<file path="config.mk">
export PLATFORM = asap7
export DESIGN_NAME = serial_gate_responder
export DESIGN_NICKNAME = d
export VERILOG_FILES = /design/src/rtl/serial_gate_responder.sv
export SDC_FILE = /design/constraint.sdc
export NUM_CORES = 1
export LEC_CHECK = 0
export ABC_AREA = 1
export BUFFER_PORTS_ARGS = -buffer_cell BUFx2_ASAP7_75t_R
export CAP_MARGIN = 20
export CORE_ASPECT_RATIO = 0.75
export CORE_MARGIN = 1.5
export CORE_UTILIZATION = 54
export CORNER = BC
export DETAILED_ROUTE_END_ITERATION = 8
export GPL_TIMING_DRIVEN = 0
export PLACE_DENSITY = 0.75
export SYNTH_ARGS = -nofsm -noshare
export SYNTH_HDL_FRONTEND = slang
export SYNTH_SLANG_ARGS = --single-unit
</file>
<file path="constraint.sdc">
# times in ps, capacitances in fF
create_clock -name clk -period 460 [get_ports clk]
set_clock_uncertainty 5 [all_clocks]
set_input_delay 23 -clock clk [delete_from_list [all_inputs] [get_ports clk]]
set_output_delay 23 -clock clk [all_outputs]
set_load 5 [all_outputs]
</file>
<file path="src/rtl/serial_gate_responder.sv">
// serial_gate_responder
// Receives a framed serial command (2-bit opcode, operand A, operand B; all
// MSB first). It evaluates AND / OR / NOT on the operands and holds the W-bit
// result on a valid/ready output until the consumer takes it.
module serial_gate_responder #(
    parameter int W = 8
) (
    input  logic         clk,
    input  logic         rst,
    input  logic         in_valid,
    input  logic         in_bit,
    output logic         in_ready,
    input  logic         in_clear,
    output logic         out_valid,
    input  logic         out_ready,
    output logic [W-1:0] out_data,
    output logic         out_err
);

    localparam int CW = $clog2(W + 1);

    typedef enum logic [1:0] {
        S_OP   = 2'd0,
        S_A    = 2'd1,
        S_B    = 2'd2,
        S_RESP = 2'd3
    } state_t;

    state_t          r_state;
    logic [CW-1:0]   r_cnt;
    logic [1:0]      r_op;
    logic [W-1:0]    r_a;
    logic [W-1:0]    r_b;
    logic            r_in_ready;
    logic            r_out_valid;
    logic [W-1:0]    r_out_data;
    logic            r_out_err;

    logic            w_accept;
    logic            w_last_field_bit;
    logic [W-1:0]    w_b_next;

    // Gate evaluation; the reserved opcode yields zero data.
    function automatic logic [W-1:0] f_eval(input logic [1:0] op,
                                            input logic [W-1:0] a,
                                            input logic [W-1:0] b);
        logic [W-1:0] res;
        case (op)
            2'b00:   res = a & b;
            2'b01:   res = a | b;
            2'b10:   res = ~a;
            default: res = '0;
        endcase
        return res;
    endfunction

    assign w_accept         = in_valid & r_in_ready & ~in_clear;
    assign w_last_field_bit = (r_cnt == CW'(W - 1));
    // Final B value including the bit arriving this cycle, so the result can
    // be registered on the same edge that completes the frame.
    assign w_b_next         = {r_b[W-2:0], in_bit};

    // Frame reception FSM with registered handshake outputs and result.
    always_ff @(posedge clk) begin
        if (rst) begin
            r_state     <= S_OP;
            r_cnt       <= '0;
            r_op        <= '0;
            r_a         <= '0;
            r_b         <= '0;
            r_in_ready  <= 1'b1;
            r_out_valid <= 1'b0;
            r_out_data  <= '0;
            r_out_err   <= 1'b0;
        end else begin
            case (r_state)
                S_OP, S_A, S_B: begin
                    if (in_clear) begin
                        // Abort wins over a simultaneous bit; partial fields are dropped.
                        r_state <= S_OP;
                        r_cnt   <= '0;
                    end else if (w_accept) begin
                        case (r_state)
                            S_OP: begin
                                r_op <= {r_op[0], in_bit};
                                if (r_cnt == CW'(1)) begin
                                    r_state <= S_A;
                                    r_cnt   <= '0;
                                end else begin
                                    r_cnt <= r_cnt + CW'(1);
                                end
                            end
                            S_A: begin
                                r_a <= {r_a[W-2:0], in_bit};
                                if (w_last_field_bit) begin
                                    r_state <= S_B;
                                    r_cnt   <= '0;
                                end else begin
                                    r_cnt <= r_cnt + CW'(1);
                                end
                            end
                            default: begin
                                r_b <= w_b_next;
                                if (w_last_field_bit) begin
                                    r_state     <= S_RESP;
                                    r_cnt       <= '0;
                                    r_in_ready  <= 1'b0;
                                    r_out_valid <= 1'b1;
                                    r_out_data  <= f_eval(r_op, r_a, w_b_next);
                                    r_out_err   <= (r_op == 2'b11);
                                end else begin
                                    r_cnt <= r_cnt + CW'(1);
                                end
                            end
                        endcase
                    end
                end
                default: begin
                    // Result is held until taken; out_data/out_err keep their values.
                    if (out_ready) begin
                        r_state     <= S_OP;
                        r_out_valid <= 1'b0;
                        r_in_ready  <= 1'b1;
                    end
                end
            endcase
        end
    end

    assign in_ready  = r_in_ready;
    assign out_valid = r_out_valid;
    assign out_data  = r_out_data;
    assign out_err   = r_out_err;

endmodule
</file>
### Word-level counts from Yosys, hierarchy flattened

Index checks and enable logic that the tools add are counted.
W data, S select, Z words.

| word-level totals | value |
|---|---|
| output and inout port bits | 11 |
| input port bits | 6 |
| register bits after elaboration | 34 |

| cells by class | value |
|---|---|
| muxes and demuxes | 26 |
| bitwise operators | 7 |
| add/subtract/negate cells | 1 |
| reduce and logical (&&, ||, !) cells | 13 |
| equal/unequal tests | 15 |

Operators with widths:

| cell | number |
|---|---|
| $pmux W8 S3 | 1 |
| $mux W4 | 5 |
| $reduce_and A5 Y1 | 3 |
| $mux W2 | 7 |
| $mux W1 | 12 |
| $ne A4 B4 Y1 const B | 3 |
| $reduce_and A4 Y1 | 3 |
| $and A8 B8 Y8 | 1 |
| $ne A2 B2 Y1 const B | 4 |
| $not A8 Y8 | 1 |
| $or A8 B8 Y8 | 1 |
| $eq A2 B2 Y1 const B | 3 |
| $add A4 B1 Y4 const B | 1 |
| $eq A2 B1 Y1 const B | 2 |
| $eq A4 B1 Y1 const B | 1 |
| $eq A4 B3 Y1 const B | 1 |
| $logic_not A2 Y1 | 2 |
| $pmux W2 S2 | 1 |
| $reduce_bool A2 Y1 | 2 |
| $ne A3 B3 Y1 const B | 1 |
| $reduce_or A3 Y1 | 1 |
| $and A1 B1 Y1 | 2 |
| $not A1 Y1 | 2 |
| $reduce_and A2 Y1 | 1 |
| $reduce_or A2 Y1 | 1 |

### Logic depth before layout (Yosys ltp)

Gate-level depths: netlist of run 1.

| depth | value |
|---|---|
| word-level depth | 6 |
| gate-level depth with buffers | 8 |
| gate-level depth less buffers | 7 |

### Least setup slack after synthesis of run 1

Ideal clock, no wire load.

| timing | value |
|---|---|
| path kind | flip-flop to flip-flop |
| from | register r_in_ready (netlist: in_ready) |
| to | register r_a[5] |
| arrival | 152.7 ps |
| period minus slack after synthesis | 172.7 ps |
| library setup time | 15.0 ps |
| path slack | 287.3 ps |
| stages on the path, launching flop included | 9 |
| cell sequence | DFFHQNx1 -> INVx4 -> NAND2x2 -> NOR2x2 -> AND3x1 -> BUFx6f -> BUFx12f -> OAI21x1 -> AOI21x1 |

| between the ends | value |
|---|---|
| word-level cells in the longest chain between the ends | 3 |

RTL lines:

| what | line | source |
|---|---|---|
| start: declaration | 34 | `logic r_in_ready;` |
| start signal: assignment | 71 | `r_in_ready <= 1'b1;` |
| start signal: assignment | 107 | `r_in_ready <= 1'b0;` |
| start signal: assignment | 123 | `r_in_ready <= 1'b1;` |
| $and A1 B1 Y1 (2 in a row) | 57 | `assign w_accept = in_valid & r_in_ready & ~in_clear;` |
| $reduce_and A4 Y1 (no line) | n/a |  |
| end signal: assignment | 94 | `r_a <= {r_a[W-2:0], in_bit};` |
| end: declaration | 32 | `logic [W-1:0] r_a;` |

No other way between the ends.
A chain may end at the register's enable or synchronous reset.

### Worst setup path in the final report of run 1

| timing | value |
|---|---|
| from | register r_in_ready (netlist: in_ready) |
| to | register r_a[6] |

Same word-level chain as after synthesis.

==> run_results.csv, run 1 <==
group,metric,value,unit
place,dp_hpwl,341.8,um
clocking,path_clk_slew,23,ps
yosys,synth_seq_cells,34,
flow_run,drv_cap,0,
global_route,busiest_layer,"M2",
power_and_ir_drop,seqPwrFrac,45.2,%
floorplan,die_height,9.222,um
setup_path,crit_required,484,ps
setup_path,end_kind,"flop",
yosys,syn_area,27.88,um^2
yosys,yosysSeqAreaShare,35.56,%
timing,rsz0062_at_grt,"no",
clocking,cts_root_buffer,"BUFx2",
yosys,synthDistinctLibCells,28,
timing,final-setup-viol-count,0,
setup_path,critPathKind,"reg2reg",
setup_path,cp_slowest_cell,"DFFHQNx1",
yosys,synth_top_area_cell,"DFFHQNx1",
global_route,grtUsagem2,14.75,%
power_and_ir_drop,power_density,8090,nW/um^2
timing,max_freq,5692,MHz
clocking,tritoncts,"done",
setup_path,crit_path_start_kind,"flop",
cells_and_area,area_delta_synth_final,13.44,%
yosys,synth_comb_area_leader,"compound AO/OA/AOI/OAI gates",
power_and_ir_drop,p_leak,0.01991,uW
yosys,ys.warnings.count,1,
global_route,overflow,0,
yosys,synthXorXnorAreaFrac,0.5753,%
floorplan,start_util,56.80,%
yosys,synth-simple-area-share,15.01,%
cells_and_area,drive_gt1_share,29.34,%
drt,via_per_inst,6.245,
setup_path,arrival,200,ps
drt,wire_per_inst,1.486,um
setup_path,cpPeakStageDelay,50,ps
power_and_ir_drop,pwr-share-comb,14.7,%
timing,slew_headroom,76.39,%
setup_path,path_max_fanout,10,
floorplan,die_w,11.30,um
timing,drv_slew,0,
global_route,track_usage,5.296,%
clocking,h-tree-depth,2,
timing,finalCritPeriodShare,38.19,%
clocking,postCtsSetupBuffers,0,
cells_and_area,final_cell_area,31.62,um^2
timing,setup-tns-final,0,ps
drt,wirelength,425,um
place,gp_routability_congestion,0.5036,
yosys,synth_nets,222,
place,io_buffers,14,
global_route,grt_pass1_wl,721,um
floorplan,io-pin-count,17,
floorplan,dieArea,104.2,um^2
yosys,syn_avg_cell_area,0.1291,um^2
cells_and_area,nNetsFinal,247,
power_and_ir_drop,max-vdd-ir-drop,3.030,mV
clocking,clk_latency,39,ps
clocking,cts_buffer_depth,2,
clocking,cts-buffers-inserted,5,
yosys,yosys-top-cells-area,"DFFHQNx1, OAI21x1, AOI21x1",
drt,drtAntennaViolNets,0,
power_and_ir_drop,power.share.clock,40.1,%
global_route,grt_pass1_vias,1580,
yosys,synthCells,216,
yosys,netlist.area_leader.share,35.56,%
timing,worst_pin_slew,75.56,ps
power_and_ir_drop,p_sw_share,24.86,%
drt,drc,0,
drt,first_pass_iters,2,
timing,min_period,175.7,ps
cells_and_area,diodes,0,
clocking,clock_sinks,34,
drt,vias,1786,
place,dpl_worst_slack,285.8,ps
drt,drtIter0Drc,18,
yosys,synth_compound_area_share,35.83,%
timing,finalHoldViolations,0,
global_route,use_m3,8.011,%
floorplan,core,49.08,um^2
power_and_ir_drop,switchingPower,63.60,uW
global_route,grt_max_degree,12,
floorplan,fp-row-count,22,
setup_path,crit_chain,"INVx4, NAND2x2, NOR2x2, AND3x1, BUFx6f, BUFx12f, OAI21x1, AOI21x1",
timing,fin_ws,284.3,ps
hold_path,hold_class,"in2reg",
power_and_ir_drop,p_int,192.2,uW
yosys,synth_fa_ha_area_share,0,%
global_route,m4_usage,2.042,%
run_status,outcome,"completed",
place,dpl_cell_area,30.18,um^2
==> worst paths after layout <==
kind	start	endpoint	slack [ps]	cells past startpoint
min reg2reg	out_valid	out_valid	31	1
max	in_ready	r_a[6]	284	8
min	in_clear	r_state[1]	1	4
max reg2reg	in_ready	r_a[6]	284	8
==> power groups by stage <==
| stage | combinational (uW) | sequential, uW | clock (uW) |
|---|---|---|---|
| 3_3_place_gp | 36.8 | 120 | 0 |
| 6_report | 37.6 | 116 | 103 |
| 3_5_place_dp | 37.0 | 120 | 0 |
| 2_1_floorplan | 33.4 | 120 | 0 |
| 4_1_cts | 37.6 | 116 | 103 |
| 5_1_grt | 39.5 | 116 | 106 |
==> cell type report <==
type / instances / area [um^2]
clock buffer: 8 / 1.152
timing repair buffer: 18 / 1.312
tap: 44 / 1.283
buffer: 13 / 1.750
sequential: 34 / 9.914
fill: 272 / 17.45
multi-input combinational: 129 / 14.33
inverter: 40 / 1.881
==> Yosys cell counts (all sizes together) <==
| cell | instances |
|---|---|
| INV | 40 |
| DFFHQN | 34 |
| OAI21 | 24 |
| AOI21 | 23 |
| NAND2 | 22 |
| BUF | 13 |
| AO21 | 12 |
| NOR2 | 9 |
| OA211 | 9 |
| OA21 | 9 |
| OAI22 | 9 |
| NAND3 | 3 |
| AND3 | 2 |
| OR2 | 2 |
| AND2 | 1 |
| AOI211 | 1 |
| NOR3 | 1 |
| OR4 | 1 |
| XOR2 | 1 |
==> cell usage in the layout (no fill, tap or decap), drive strengths merged <==
cell type and instances:
INV 40, OAI21 24, BUF 39, OA211 9, NOR2 9, OA21 9
AOI211 1, AOI21 23, AND3 2, XOR2 1, OR4 1, AO21 12
AND2 1, NAND3 3, OAI22 9, DFFHQN 34, NOR3 1, OR2 2
NAND2 22
==> cell families (layout without fill, tap and decap cells) <==
family / Yosys count / after routing
flip-flops: 34 / 34
XOR/XNOR: 1 / 1
buffers and inverters: 53 / 79
AND/OR/NAND/NOR: 41 / 41
AO/OA/AOI/OAI: 87 / 87
==> flip-flops by register name, indices dropped and copies added (netlist names) <==
| signal | flops |
|---|---|
| out_err | 1 |
| r_op | 2 |
| out_valid | 1 |
| r_state | 2 |
| in_ready | 1 |
| r_cnt | 4 |
| r_b | 7 |
| r_a | 8 |
| out_data | 8 |
==> per-stage QoR <==
| stage | power, uW | hold WS (ps) | util, % | instances |
|---|---|---|---|---|
| after CTS | 256.7 | 0.2067 | 64.29 | 285 |
| after global routing | 261.8 | 0.1608 | 64.44 | 286 |
| after detailed placement | 157.3 | 30.82 | 61.50 | 274 |
| final | 255.8 | 0.9560 | 64.44 | 286 |
| after global placement | 157.1 | 30.92 | 61.50 | 274 |
| after floorplan | 153.5 | 21.56 | - | 216 |
==> metal layers <==
metal | vias up | routed length [um]
M1 | 758 | -
M6 | 0 | 0
M4 | 11 | 35
M2 | 942 | 214
M7 | - | 0
M5 | 0 | 9
M3 | 75 | 165
==> repair_timing <==
action / in CTS / in global routing
hold endpoints to repair: 5 / 1
hold buffers: 3 / 1
resized for setup: 0 / 0
endpoints found under the setup margin: 0 / 0
==> critical path: cells and delay by family (launching register included) <==
kind | cells | cell delay, ps
AOI/OAI and AO/OA | 2 | 18
buffers and inverters | 3 | 44
DFF | 1 | 50
and+or+nand+nor | 3 | 45
No activity file was read; power rests on OpenSTA's default activity.
==> inputs of run 2 (changes only) <==
PLACE_DENSITY = 0.78   (was 0.75)
clock period = 145 ps   (was 460 ps; I/O delays follow)
==> run 2 against run 1 <==
- the run now ends with setup timing unresolved
- final cell count is 11% higher
- via count is 15% higher
- critical path depth stayed put
- flip-flop and latch count stayed put
- global-route usage is 0.92 points higher
- sequential share of layout area is 3.4 points lower
- critical path type unchanged
- worst hold slack better by 2.9 ps
- first-iteration DRC count is 39% higher
- highest routed layer unchanged
- total power grew to 3.3 times the previous value
- die area stayed put
- count of clock-buffer cells in the layout stayed put
==> run_results.csv, run 2 (synthesized netlist as in run 1, its figures left out) <==
group,metric,value,unit
place,dp_hpwl,343.5,um
floorplan,io-pin-count,17,
drt,drc,0,
timing,setup-tns-final,-391.4,ps
drt,vias,2051,
clocking,h-tree-depth,2,
timing,worst_pin_slew,61.18,ps
setup_path,cp_slowest_cell,"DFFHQNx1",
timing,max_freq,6215,MHz
timing,finalHoldViolations,0,
global_route,grt_pass1_vias,1760,
power_and_ir_drop,power_density,23700,nW/um^2
timing,holdWs,3.861,ps
floorplan,fp-row-count,22,
cells_and_area,mostFrequentLayoutCells,"DFFHQNx1, INVx1, BUFx2",
setup_path,crit_chain,"INVx4, NAND2x2, NOR2x2, BUFx6f, NAND2x2, BUFx6f, NAND2x1, OA211x2",
setup_path,critPathKind,"reg2reg",
setup_path,startpoint,"in_ready",
clocking,clock_sinks,34,
cells_and_area,drive_gt1_share,41.39,%
run_status,violations,"setup timing",
drt,drtAntennaViolNets,0,
timing,rsz0062_at_grt,"yes",
global_route,grt_max_degree,12,
setup_path,path_buf_inv,3,
setup_path,crit_required,179,ps
setup_path,end_kind,"flop",
place,dpl_worst_slack,-31.11,ps
setup_path,critical_path.reg2reg.endpoint,"r_b[5]",
run_status,outcome,"finished, violations left",
floorplan,start_util,56.80,%
power_and_ir_drop,max-vdd-ir-drop,8.986,mV
clocking,tritoncts,"done",
hold_path,hold_end,"r_a[0]",
setup_path,reg2reg_slack,-16,ps
cells_and_area,fillCellCount,224,
clocking,cts-buffers-inserted,5,
cells_and_area,final_common_cell,"DFFHQNx1",
setup_path,reg2reg_depth,8,
clocking,cts_root_buffer,"BUFx2",
clocking,clk_latency,39,ps
global_route,grt_pass1_wl,834,um
setup_path,r2r_start,"in_ready",
hold_path,hp-start,"in_bit",
power_and_ir_drop,p_leak,0.02535,uW
power_and_ir_drop,design_power_total,842.1,uW
hold_path,hold_class,"in2reg",
global_route,track_usage,6.218,%
setup_path,path_max_fanout,5,
flow_run,drv_cap,0,
global_route,overflow,0,
drt,drtIter0Drc,25,
cells_and_area,diodes,0,
floorplan,die_w,11.30,um
setup_path,crit_family,"flip-flops",
place,io_buffers,14,
setup_path,arrival,195,ps
timing,finalCritPeriodShare,111.0,%
floorplan,core,49.08,um^2
cells_and_area,area_delta_synth_final,27.46,%
cells_and_area,nNetsFinal,278,
timing,final-setup-viol-count,34,
floorplan,die_height,9.222,um
floorplan,dieArea,104.2,um^2
clocking,cts_buffer_depth,2,
setup_path,crit_path_start_kind,"flop",
setup_path,cpPeakStageDelay,49,ps
timing,slew_headroom,80.88,%
hold_path,whs_path_depth,5,
timing,fin_ws,-15.91,ps
drt,wirelength,518,um
drt,wire_per_inst,1.634,um
timing,drv_slew,0,
place,gp_routability_congestion,0.5055,
drt,first_pass_iters,2,
drt,via_per_inst,6.470,
clocking,path_clk_slew,26,ps
timing,min_period,160.9,ps
==> run 2: changes by cell type in the layout (fill, tap and decap cells not counted), sizes merged <==
cell	delta
BUF	+31
==> run 2: metal layers <==
metal	wire length, um	part of all wire (%)	up-vias	global-route usage (%)
M5	11	2.1	0	1.942
M6	0	0	0	0
M2	227	44	1120	15.62
M7	0	0	-	0
M1	-	-	819	-
M3	232	45	102	10.92
M4	47	9.1	10	2.003
==> run 2: final cells by class <==
type                    count  area (um^2)  share of cell area, %
repair buffers             50        4.578                  12.88
clock buffers               8        1.152                  3.242
flip-flops and latches     34        9.914                  27.90
multi-input cells         129        14.89                  41.90
inverters                  40        1.925                  5.416
well taps                  44        1.283                  3.611
plain buffers              12        1.793                  5.047
==> run 2: per-stage QoR <==
step | instances | utilization, % | instance area (um^2)
3_5_place_dp | 274 | 62.39 | 30.62
5_1_grt | 317 | 72.40 | 35.53
2_1_floorplan | 216 | - | 28.31
6_report | 317 | 72.40 | 35.53
4_1_cts | 315 | 71.75 | 35.21
3_3_place_gp | 274 | 62.39 | 30.62
==> run 2: worst min-delay path, stage by stage <==
cell	delay, ps
BUFx2	10
BUFx2	12
BUFx2	15
INVx1	9
AOI21x1	8
==> run 2: how the worst max path moves through the flow <==
stage                             end  cells past startpoint  slack (ps)
after floorplan                r_a[5]                      8         -25
after global placement    out_data[4]                      5         -32
after detailed placement  out_data[4]                      5         -31
after CTS                      r_a[2]                      8         -13
after global routing      out_data[3]                      8         -19
final                          r_b[5]                      8         -16
==> run 2: repair_timing <==
action	CTS	global route
cloned	2	0
setup buffers	22	4
gates resized for setup	13	5
hold buffers	9	0
pin swaps	16	9
hold endpoints to repair	11	0
setup endpoints to repair	33	35
==> run 2: report_power, final <==
part | leakage [uW] | total [uW] | internal (uW) | switching, uW
Sequential | 0.00556 | 367 | 361 | 5.70
Clock | 0.000989 | 330 | 201 | 129
Combinational | 0.0188 | 146 | 64.2 | 81.3
Total | 0.0253 | 842 | 626 | 216
==> inputs of run 3 (changes only) <==
PLACE_DENSITY = 0.89   (was 0.78)
==> run 3 against run 2 <==
- the flow still finishes with violations (setup timing)
- total power is 11% lower
- non-clock buffer count is 1 higher
- utilization decreased by 0.45 points
- largest cell class unchanged
- largest power group unchanged
==> run_results.csv, run 3 (synthesized netlist as in run 1, its figures left out) <==
group,metric,value,unit
cells_and_area,area_delta_synth_final,26.67,%
floorplan,core,49.08,um^2
hold_path,hold_end,"r_state[0]",
cells_and_area,multiInputGateArea,14.93,um^2
power_and_ir_drop,design_power_total,753.4,uW
setup_path,cpPeakStageDelay,49,ps
power_and_ir_drop,p_leak,0.02502,uW
drt,wire_per_inst,1.736,um
cells_and_area,drive_gt1_share,41.61,%
setup_path,end_kind,"flop",
setup_path,reg2reg_depth,8,
drt,first_pass_iters,2,
drt,wirelength,552,um
power_and_ir_drop,max-vdd-ir-drop,7.482,mV
setup_path,cp_slowest_cell,"DFFHQNx1",
hold_path,whs_path_depth,5,
place,dp_cells,274,
floorplan,fp-row-count,22,
setup_path,crit_required,169,ps
global_route,grt_pass1_vias,1897,
drt,vias,2038,
drt,drtAntennaViolNets,0,
cells_and_area,mostFrequentLayoutCells,"DFFHQNx1, INVx1, BUFx2",
drt,drc,0,
timing,setup-tns-final,-420.6,ps
clocking,cts-buffers-inserted,5,
setup_path,cp_common_cell,"BUFx6f",
place,dpl_worst_slack,-30.24,ps
floorplan,die_height,9.222,um
timing,slew_headroom,81.41,%
clocking,cts_root_buffer,"BUFx2",
clocking,h-tree-depth,2,
setup_path,reg2reg_slack,-18,ps
place,dp_hpwl,346.8,um
drt,drtIter0Drc,32,
timing,fin_ws,-17.83,ps
cells_and_area,instances_no_fill,318,
floorplan,start_util,56.80,%
cells_and_area,seq_area,9.914,um^2
clocking,path_clk_slew,23,ps
global_route,track_usage,6.597,%
timing,worst_pin_slew,59.50,ps
cells_and_area,diodes,0,
setup_path,path_max_fanout,6,
setup_path,crit_chain,"INVx4, NAND2x2, NOR2x2, AND3x1, BUFx6f, BUFx12f, BUFx6f, AOI21x1",
run_status,outcome,"finished, violations left",
global_route,grt_pass1_wl,883,um
timing,finalCritPeriodShare,112.3,%
timing,max_freq,6142,MHz
power_and_ir_drop,power_density,21340,nW/um^2
floorplan,io-pin-count,17,
setup_path,crit_path_start_kind,"flop",
clocking,clk_latency,39,ps
cells_and_area,nNetsFinal,279,
clocking,clock_sinks,34,
cells_and_area,final_common_cell,"DFFHQNx1",
setup_path,critPathKind,"reg2reg",
timing,final-setup-viol-count,34,
timing,min_period,162.8,ps
place,gp_routability_congestion,0.5289,
place,io_buffers,14,
setup_path,arrival,187,ps
timing,finalHoldViolations,0,
cells_and_area,fillCellCount,193,
timing,rsz0062_at_grt,"yes",
timing,holdWs,3.736,ps
global_route,grt_max_degree,11,
hold_path,hold_class,"in2reg",
clocking,tritoncts,"done",
timing,drv_slew,0,
floorplan,die_w,11.30,um
run_status,violations,"setup timing",
setup_path,r2r_start,"in_ready",
global_route,overflow,0,
clocking,cts_buffer_depth,2,
flow_run,drv_cap,0,
setup_path,critical_path.reg2reg.endpoint,"r_a[5]",
floorplan,dieArea,104.2,um^2
drt,via_per_inst,6.409,
hold_path,hp-start,"in_clear",
run 3: cell types whose count changed in the layout (fill, tap and decap cells not counted), sizes merged:
cell	delta
BUF	+1
run 3: repair_timing:
item	CTS	global route
pin swaps	14	9
endpoints found under the hold margin	10	0
gates resized for setup	13	4
setup buffers	22	3
gates cloned	2	0
setup endpoints to repair	34	35
hold buffers	9	0
run 3: layer usage:
metal	part of all wire (%)	wire, um	GRT usage (%)	up-vias
M1	-	-	-	822
M2	39	216	15.35	1100
M3	50	277	13.12	104
M4	8.5	47	1.885	12
M5	1.8	10	1.585	0
M6	0	0	0	0
M7	0	0	0	-
run 3: worst max-delay path by stage:
stage	startpoint	end	slack [ps]	cells after the start
after floorplan	in_ready	r_a[5]	-25	8
after global placement	r_op[1]	out_data[2]	-28	5
after detailed placement	r_op[1]	out_data[2]	-30	5
after CTS	in_ready	r_a[5]	-13	8
after global routing	in_ready	r_a[5]	-24	8
final	in_ready	r_a[5]	-18	8
run 3: cell type report:
class                      instances  share of cell area, %
clock buffer                       8                  2.230
inverter                          40                  5.491
sequential                        34                  28.08
timing repair buffer              50                  12.80
buffer                            13                  5.491
multi-input combinational        129                  42.28
tap                               44                  3.633
run 3: report_power, final:
| part | switching [uW] | internal [uW] |
|---|---|---|
| clock | 121 | 118 |
| combinational | 82.6 | 64.5 |
| sequential | 5.96 | 361 |
| total | 210 | 543 |
run 3: worst max-delay path: cells and delay by family (launching register included):
kind                   cells  cell delay (ps)
buffers and inverters      4               51
AND/OR/NAND/NOR            3               37
AO/OA/AOI/OAI              1                9
flip-flops                 1               49
run 3: through the flow:
stage / util (%) / instance area, um^2
CTS: 71.12 / 34.90
global placement: 62.39 / 30.62
finish: 71.95 / 35.31
floorplan: - / 28.31
detailed placement: 62.39 / 30.62
global route: 71.95 / 35.31
